<file path="src/rtl/nano_loader_if.sv">
// Signal bundle between the program source / NanoCPU side and nano_loader:
// byte stream, CPU memory port, physical memory port and status.
interface nano_loader_if;
  // Byte stream: a byte moves on a rising edge where rx_valid && rx_ready.
  // rx_ready comes from loader state only; the source may raise or drop
  // rx_valid at any time, and a byte offered while rx_ready=0 stays unconsumed.
  logic [7:0]  rx_data;
  logic        rx_valid;
  logic        rx_ready;
  logic        reload;
  logic        cpu_rst;
  logic [7:0]  cpu_address;
  logic [15:0] cpu_dataW;
  logic        cpu_ce;
  logic        cpu_we;
  logic [15:0] cpu_dataR;
  logic [7:0]  mem_address;
  logic [15:0] mem_dataW;
  logic        mem_ce;
  logic        mem_we;
  logic [15:0] mem_dataR;
  logic        done;
  logic        error;
  logic [2:0]  state_dbg;

  modport master (
    output rx_data, rx_valid, reload, cpu_address, cpu_dataW, cpu_ce, cpu_we, mem_dataR,
    input  rx_ready, cpu_rst, cpu_dataR, mem_address, mem_dataW, mem_ce, mem_we,
           done, error, state_dbg
  );

  modport slave (
    input  rx_data, rx_valid, reload, cpu_address, cpu_dataW, cpu_ce, cpu_we, mem_dataR,
    output rx_ready, cpu_rst, cpu_dataR, mem_address, mem_dataW, mem_ce, mem_we,
           done, error, state_dbg
  );
endinterface

</file>
<file path="src/rtl/nano_loader.sv">
// Boot loader for the NanoCPU: receives length/words/XOR-checksum over a byte
// stream, writes words from address 0, then hands the memory port to the CPU.
module nano_loader (
  input  logic          ck,
  input  logic          rst,
  nano_loader_if.slave  bus
);

  typedef enum logic [2:0] {
    S_LEN  = 3'd0,
    S_HI   = 3'd1,
    S_LO   = 3'd2,
    S_WR   = 3'd3,
    S_CSUM = 3'd4,
    S_RUN  = 3'd5,
    S_ERR  = 3'd6
  } state_t;

  state_t     state;
  state_t     state_nxt;
  logic [7:0] len_q;
  logic [7:0] acc_q;
  logic [7:0] wc_q;
  logic [7:0] hi_q;
  logic [7:0] lo_q;
  logic       xfer;
  logic       last_word;

  assign bus.rx_ready = (state == S_LEN) || (state == S_HI) ||
                        (state == S_LO)  || (state == S_CSUM);
  assign xfer         = bus.rx_valid && bus.rx_ready;
  // L=0 means 256 words; 8-bit L-1 wraps to 255 so the same compare covers it.
  assign last_word    = (wc_q == len_q - 8'd1);

  assign bus.cpu_rst   = (state != S_RUN);
  assign bus.done      = (state == S_RUN);
  assign bus.error     = (state == S_ERR);
  assign bus.cpu_dataR = bus.mem_dataR;
  assign bus.state_dbg = state;

  always_ff @(posedge ck or posedge rst) begin
    if (rst) begin
      state <= S_LEN;
    end else begin
      state <= state_nxt;
    end
  end

  always_comb begin
    state_nxt = state;
    case (state)
      S_LEN:   if (xfer) state_nxt = S_HI;
      S_HI:    if (xfer) state_nxt = S_LO;
      S_LO:    if (xfer) state_nxt = S_WR;
      S_WR:    state_nxt = last_word ? S_CSUM : S_HI;
      S_CSUM:  if (xfer) state_nxt = (bus.rx_data == acc_q) ? S_RUN : S_ERR;
      S_RUN:   if (bus.reload) state_nxt = S_LEN;
      S_ERR:   if (bus.reload) state_nxt = S_LEN;
      default: state_nxt = S_LEN;
    endcase
  end

  always_ff @(posedge ck or posedge rst) begin
    if (rst) begin
      len_q <= 8'd0;
      acc_q <= 8'd0;
      wc_q  <= 8'd0;
      hi_q  <= 8'd0;
      lo_q  <= 8'd0;
    end else begin
      case (state)
        S_LEN: begin
          if (xfer) begin
            len_q <= bus.rx_data;
            acc_q <= bus.rx_data;
            wc_q  <= 8'd0;
          end
        end
        S_HI: begin
          if (xfer) begin
            hi_q  <= bus.rx_data;
            acc_q <= acc_q ^ bus.rx_data;
          end
        end
        S_LO: begin
          if (xfer) begin
            lo_q  <= bus.rx_data;
            acc_q <= acc_q ^ bus.rx_data;
          end
        end
        S_WR: begin
          if (!last_word) wc_q <= wc_q + 8'd1;
        end
        default: ;
      endcase
    end
  end

  // Memory port mux: loader owns it only in WR, the CPU only in RUN.
  always_comb begin
    bus.mem_address = 8'd0;
    bus.mem_dataW   = 16'd0;
    bus.mem_ce      = 1'b0;
    bus.mem_we      = 1'b0;
    case (state)
      S_WR: begin
        bus.mem_address = wc_q;
        bus.mem_dataW   = {hi_q, lo_q};
        bus.mem_ce      = 1'b1;
        bus.mem_we      = 1'b1;
      end
      S_RUN: begin
        bus.mem_address = bus.cpu_address;
        bus.mem_dataW   = bus.cpu_dataW;
        bus.mem_ce      = bus.cpu_ce;
        bus.mem_we      = bus.cpu_we;
      end
      default: ;
    endcase
  end

endmodule

</file>
<file path="src/flat_wrapper.sv">
// flat-port wrapper written by rule: the top's interface ports become plain ports
module nano_loader_flat 
  (ck, rst, bus_rx_data, bus_rx_valid, bus_reload, bus_cpu_address, bus_cpu_dataW, bus_cpu_ce, bus_cpu_we, bus_mem_dataR, bus_rx_ready, bus_cpu_rst, bus_cpu_dataR, bus_mem_address, bus_mem_dataW, bus_mem_ce, bus_mem_we, bus_done, bus_error, bus_state_dbg);
  nano_loader_if bus_i ();
  input  logic ck;
  input  logic rst;
  input wire logic [$bits(bus_i.rx_data)-1:0] bus_rx_data;
  input wire logic [$bits(bus_i.rx_valid)-1:0] bus_rx_valid;
  input wire logic [$bits(bus_i.reload)-1:0] bus_reload;
  input wire logic [$bits(bus_i.cpu_address)-1:0] bus_cpu_address;
  input wire logic [$bits(bus_i.cpu_dataW)-1:0] bus_cpu_dataW;
  input wire logic [$bits(bus_i.cpu_ce)-1:0] bus_cpu_ce;
  input wire logic [$bits(bus_i.cpu_we)-1:0] bus_cpu_we;
  input wire logic [$bits(bus_i.mem_dataR)-1:0] bus_mem_dataR;
  output wire logic [$bits(bus_i.rx_ready)-1:0] bus_rx_ready;
  output wire logic [$bits(bus_i.cpu_rst)-1:0] bus_cpu_rst;
  output wire logic [$bits(bus_i.cpu_dataR)-1:0] bus_cpu_dataR;
  output wire logic [$bits(bus_i.mem_address)-1:0] bus_mem_address;
  output wire logic [$bits(bus_i.mem_dataW)-1:0] bus_mem_dataW;
  output wire logic [$bits(bus_i.mem_ce)-1:0] bus_mem_ce;
  output wire logic [$bits(bus_i.mem_we)-1:0] bus_mem_we;
  output wire logic [$bits(bus_i.done)-1:0] bus_done;
  output wire logic [$bits(bus_i.error)-1:0] bus_error;
  output wire logic [$bits(bus_i.state_dbg)-1:0] bus_state_dbg;
  assign bus_i.rx_data = bus_rx_data;
  assign bus_i.rx_valid = bus_rx_valid;
  assign bus_i.reload = bus_reload;
  assign bus_i.cpu_address = bus_cpu_address;
  assign bus_i.cpu_dataW = bus_cpu_dataW;
  assign bus_i.cpu_ce = bus_cpu_ce;
  assign bus_i.cpu_we = bus_cpu_we;
  assign bus_i.mem_dataR = bus_mem_dataR;
  assign bus_rx_ready = bus_i.rx_ready;
  assign bus_cpu_rst = bus_i.cpu_rst;
  assign bus_cpu_dataR = bus_i.cpu_dataR;
  assign bus_mem_address = bus_i.mem_address;
  assign bus_mem_dataW = bus_i.mem_dataW;
  assign bus_mem_ce = bus_i.mem_ce;
  assign bus_mem_we = bus_i.mem_we;
  assign bus_done = bus_i.done;
  assign bus_error = bus_i.error;
  assign bus_state_dbg = bus_i.state_dbg;
  nano_loader u_core (.ck(ck), .rst(rst), .bus(bus_i));
endmodule
</file>
<file path="config.mk">
export PLATFORM = asap7
export DESIGN_NAME = nano_loader_flat
export DESIGN_NICKNAME = d
export VERILOG_FILES = /design/src/rtl/nano_loader_if.sv /design/src/rtl/nano_loader.sv /design/src/flat_wrapper.sv
export SDC_FILE = /design/constraint.sdc
export NUM_CORES = 1
export LEC_CHECK = 0
export BUFFER_PORTS_ARGS = -buffer_cell BUFx2_ASAP7_75t_R
export CAP_MARGIN = 40
export CORE_ASPECT_RATIO = 1.1
export CORE_MARGIN = 1.5
export CORE_UTILIZATION = 48
export CORNER = TC
export CTS_CLUSTER_DIAMETER = 40
export CTS_CLUSTER_SIZE = 25
export DETAILED_ROUTE_END_ITERATION = 10
export PLACE_DENSITY = 0.76
export SYNTH_ARGS = -nofsm -noshare
export SYNTH_HDL_FRONTEND = slang
export SYNTH_SLANG_ARGS = --single-unit
</file>
<file path="constraint.sdc">
# times in ps, capacitances in fF
create_clock -name ck -period 600 [get_ports ck]
set_input_delay 120 -clock ck [delete_from_list [all_inputs] [get_ports ck]]
set_output_delay 120 -clock ck [all_outputs]
set_load 10 [all_outputs]
</file>
# After elaboration in Yosys (flattened, before gate mapping)
# Index checks and enable logic that the tools add are counted.
# totals
out_inout_bits	49
elab_cells	58
register_bits	43
input_bits	54
# op_classes
n_eq_ne	16
n_reduce_logical	15
bitwise_logic	1
muxes	18
n_addsub	2
# ops
cell	count
8-bit one-hot mux with 2 select lines	3
8-bit 2-to-1 mux	4
16-bit one-hot mux with 2 select lines	1
3-bit 2-to-1 mux	6
3-bit one-hot mux with 6 select lines	1
8-bit equality test	2
2-bit by 1-bit inequality test with 1-bit output, second input constant	6
3-bit equality test, second input constant	3
8-bit by 1-bit adder with 8-bit output, second input constant	1
8-bit by 1-bit subtractor with 8-bit output, second input constant	1
8-bit bitwise XOR	1
3-bit by 2-bit equality test with 1-bit output, second input constant	2
2-bit AND reduction	3
3-bit AND reduction	2
5-bit AND reduction	1
1-bit one-hot mux with 2 select lines	2
2-bit nonzero test	2
2-bit OR reduction	2
3-bit by 1-bit equality test with 1-bit output, second input constant	1
3-bit logical NOT	1
1-bit logical OR	3
3-bit inequality test, second input constant	1
2-bit 2-to-1 mux	1
2-bit inequality test, second input constant	1
1-bit logical AND	1

# Longest topological paths before layout
# logic_depth
word_depth	7
mapped_depth	7
ltp_nobuf	6

# Worst setup path before layout
# No wires, ideal clock.
# synth_timing
path_kind	register to output
from	reg u_core.state[0], in the netlist u_core.bus.state_dbg[0]
to	out bus_mem_dataW[10]
n_path_buf	2
stages_incl_launch_ff	6
path_slack_ps	141.0
arrival_ps	339.0
required_ps	480.0
path_cell_list	DFFASRHQNx1 -> BUFx2 -> INVx1 -> AND3x1 -> BUFx2 -> AO32x1
# synth_via
elab_chain_cells	2
elab_cells_between_ends	3
cone_classes	eq/ne: 2; mux: 1
# synth_rtl
element	line_no	text
start: declaration	nano_loader.sv:19	state_t state;
start signal: assignment	nano_loader.sv:45	state <= state_nxt;
3-bit equality test	--	
net bus_done	flat_wrapper.sv:22	output wire logic [$bits(bus_i.done)-1:0] bus_done;
16-bit one-hot mux with 2 select lines	nano_loader.sv:105	case (state)
end: declaration	flat_wrapper.sv:19	output wire logic [$bits(bus_i.mem_dataW)-1:0] bus_mem_dataW;
# The timed path passes the listed nets, and every way through them passes these cells.

# Worst setup path in the final report
# layout_timing
from	reg u_core.state[2], in the netlist u_core.bus.state_dbg[2]
to	out bus_mem_address[2]
# layout_via
elab_chain_cells	2
elab_cells_between_ends	3
cone_classes	eq/ne: 2; mux: 1
# layout_rtl
element	line_no	text
3-bit equality test or 3-bit by 2-bit equality test with 1-bit output (tied branches)	nano_loader.sv:105	
8-bit one-hot mux with 2 select lines *	nano_loader.sv:105	
end: declaration	flat_wrapper.sv:18	output wire logic [$bits(bus_i.mem_address)-1:0] bus_mem_address;
# Every way passes the cells marked *; elsewhere a longest branch is shown, timed or not.

==> results.yml <==
synth:
  netlist_instances: 308
  number_of_warnings_issued_by_yosys: 1
  synth.cell_area_um2: 42.6
  ys_ff_latch: 43
  avgSynthCellArea_um2: 0.138
  yosysSeqAreaShare_pct: 38.3
  ys_types: 33
die:
  io_pins: 103
  std_cell_rows: 36
  die_w_um: 12.0
  die_h_um: 12.9
  placeableCoreArea_um2: 87.1
  floorplan.initialDensity_pct: 48.9
  die_area_um2: 154
drt:
  wl_um: 917
  route.antenna.remaining_nets: 0
  dr_total_vias: 3152
  routed_length_per_instance_um: 1.96
  route.detailed.vias_per_inst: 6.75
  drt_drc_violations_left: 0
  m2_length_um: 329
  m4RoutedLength_um: 90
  dr.pass1.iters: 4
  first_iter_violations: 135
  m3_length_um: 440
timing:
  rsz0062_at_grt: "false"
  worst_slew_margin_rel_pct: 47.0
  final_cycle_share_pct: 84.3
  clock.fmax_mhz: 1980
  worst_slew_pin_slew_ps: 170
  final-hold-violation-count: 0
  final_max_slew_viol_count: 0
  layout_setup_ws_ps: 94.2
  final.setup_skew_ps: 5.44
  setup_viol_count_final: 0
  totalNegativeSetupSlack_ps: 0
  finalCriticalPeriod_ps: 506
layout:
  post-route-cell-area_um2: 49.8
  final_common_cell: "BUFx2_ASAP7_75t_R"
  mostFrequentLayoutCells: "BUFx2_ASAP7_75t_R (75), DFFASRHQNx1_ASAP7_75t_R (43), TIEHIx1_ASAP7_75t_R (43)"
  number_of_inserted_diodes: 0
  final_nets: 450
  drive_gt1_share_pct: 40.3
  layout-area-overhead-vs-synth_pct: 16.9
  instances_no_fill: 467
setup_path:
  crit_path_cell_trace: "BUFx3 -> INVx1 -> AND3x1 -> AO32x1 -> BUFx2"
  critical-path-max-stage-delay_ps: 94
  crit_type: "flip-flop to primary output"
  timing.critical_path.to_type: "primary output"
  cp_data_required_time_ps: 480
  cpLargestDelayFamily: "buffers and inverters"
  critPathMaxFanout: 36
  path_buf_inv: 3
  critPathArrivalTime_ps: 386
  crit_slowest_cell: "AND3x1_ASAP7_75t_R"
  critical_path.startpoint_type: "flip-flop"
global_route:
  grt_pass1_vias: 2890
  global_route.overflow_total: 0
  grt_max_degree: 44
  grt_first_pass_wirelength_um: 1450
  track_usage_pct: 7.14
placement:
  post-place-ws_ps: 166
  place.port_buffers: 70
  placed_instances: 461
  gp_congestion: 0.524
  place_area_um2: 49.4
  dp_hpwl_um: 705
clock_tree:
  cts_resized: 0
  cts-buffers-inserted: 5
  cts_max_path_buffers: 2
  cts_hold_buffers: 0
  cts_tree: "done"
  cts_num_sinks: 43
  clkLatencyLatePin_ps: 55
  htree_num_levels: 2
  clk_pin_slew_ps: 39
  postCtsSetupBuffers: 0
  ctsRootBufferMaster: "BUFx2_ASAP7_75t_R"
status:
  result_of_the_run: "complete, no violations"
pwr:
  power_density_nw_per_um2: 10300
  largest_vdd_supply_drop_v: 0.00388
  p_leak_nw: 34.4
min_path:
  hold_path.class: "flip-flop to flip-flop"
run:
  maxCapViolations: 0
==> Yosys cell counts <==
master / n / area (um^2)
AO32x1_ASAP7_75t_R: 25 / 2.92
AO22x1_ASAP7_75t_R: 1 / 0.131
AO21x1_ASAP7_75t_R: 7 / 0.612
OR2x2_ASAP7_75t_R: 4 / 0.350
TIEHIx1_ASAP7_75t_R: 1 / 0.0437
AO22x2_ASAP7_75t_R: 1 / 0.146
AND5x2_ASAP7_75t_R: 1 / 0.292
XOR2x2_ASAP7_75t_R: 12 / 1.92
OA211x2_ASAP7_75t_R: 1 / 0.117
AND5x1_ASAP7_75t_R: 2 / 0.233
INVx1_ASAP7_75t_R: 34 / 1.49
NAND2x1_ASAP7_75t_R: 36 / 3.15
OR4x1_ASAP7_75t_R: 3 / 0.306
OR3x1_ASAP7_75t_R: 5 / 0.437
NOR3x1_ASAP7_75t_R: 3 / 0.481
BUFx4f_ASAP7_75t_R: 1 / 0.117
AND3x2_ASAP7_75t_R: 1 / 0.102
AO31x2_ASAP7_75t_R: 1 / 0.233
OA21x2_ASAP7_75t_R: 27 / 2.76
AND4x1_ASAP7_75t_R: 4 / 0.408
AO221x2_ASAP7_75t_R: 5 / 0.802
AND2x4_ASAP7_75t_R: 1 / 0.146
BUFx3_ASAP7_75t_R: 1 / 0.0875
AO211x2_ASAP7_75t_R: 1 / 0.233
OAI21x1_ASAP7_75t_R: 2 / 0.233
AND3x1_ASAP7_75t_R: 7 / 0.612
BUFx2_ASAP7_75t_R: 31 / 2.26
AO221x1_ASAP7_75t_R: 1 / 0.146
AOI211x1_ASAP7_75t_R: 4 / 0.700
NOR2x1_ASAP7_75t_R: 16 / 1.40
XNOR2x2_ASAP7_75t_R: 16 / 2.57
AND2x2_ASAP7_75t_R: 10 / 0.875
DFFASRHQNx1_ASAP7_75t_R: 43 / 16.3
==> worst paths after layout <==
check	from	cells after the start	slack (ps)	end
worst max-delay path	u_core.bus.state_dbg[2]	5	94	bus_mem_address[2]
worst min-delay path	u_core.hi_q[2]	2	68	u_core.hi_q[2]
worst max register to register	u_core.bus.state_dbg[0]	5	216	u_core.wc_q[3]
worst min register to register	u_core.hi_q[2]	2	68	u_core.hi_q[2]
max in group asynchronous	rst	3	461	u_core.wc_q[5]
min in group asynchronous	rst	3	98	u_core.acc_q[7]
==> worst register-to-register path, stage by stage (launching register included) <==
cell and delay [ps]:
DFFASRHQNx1_ASAP7_75t_R 100, NOR2x1_ASAP7_75t_R 95, NAND2x1_ASAP7_75t_R 56, AO31x2_ASAP7_75t_R 55
AND2x4_ASAP7_75t_R 31, AO221x2_ASAP7_75t_R 32
==> state kept, by name (all words and copies together), names as in the netlist <==
signal / count
u_core.acc_q: 8
u_core.bus.state_dbg: 3
u_core.hi_q: 8
u_core.len_q: 8
u_core.lo_q: 8
u_core.wc_q: 8
==> final cells by class <==
cell class	count	area [um^2]
sequential	43	16.3
fill	466	37.3
tap	72	2.10
clock inverter	1	0.0875
timing repair buffer	72	5.28
inverter	34	1.49
multi-input combinational	197	22.3
clock buffer	5	0.365
tie	43	1.88
==> metal layers <==
metal | GRT usage [%] | vias to the layer above
M2 | 15.3 | 1676
M4 | 2.30 | 73
M3 | 14.5 | 225
M7 | 0 | -
M1 | - | 1172
M6 | 0.119 | 0
M5 | 2.60 | 6
==> cells by family after synthesis <==
family | Yosys count | synth area share (%)
AND/OR/NAND/NOR | 93 | 20.6
AO/OA/AOI/OAI | 76 | 21.2
buffers and inverters | 67 | 9.27
flip-flops | 43 | 38.3
XOR/XNOR | 28 | 10.5
other | 1 | 0.103
==> per-stage QoR <==
stage	power [mW]	hold slack, ps	utilization (%)
2_1_floorplan	0.446	69.0	-
3_3_place_gp	0.475	70.9	56.6
3_5_place_dp	0.478	70.5	56.6
4_1_cts	0.513	67.6	57.2
5_1_grt	0.529	69.9	57.2
6_report	0.512	67.6	57.2
==> report_power, final <==
| part | total, mW | switching (mW) | internal [mW] | leakage [nW] |
|---|---|---|---|---|
| Clock | 0.0367 | 0.0272 | 0.00943 | 0.443 |
| Sequential | 0.173 | 0.0411 | 0.132 | 7.64 |
| Combinational | 0.303 | 0.167 | 0.136 | 26.3 |
| Total | 0.512 | 0.235 | 0.277 | 34.4 |
No activity file was read; power rests on OpenSTA's default activity.
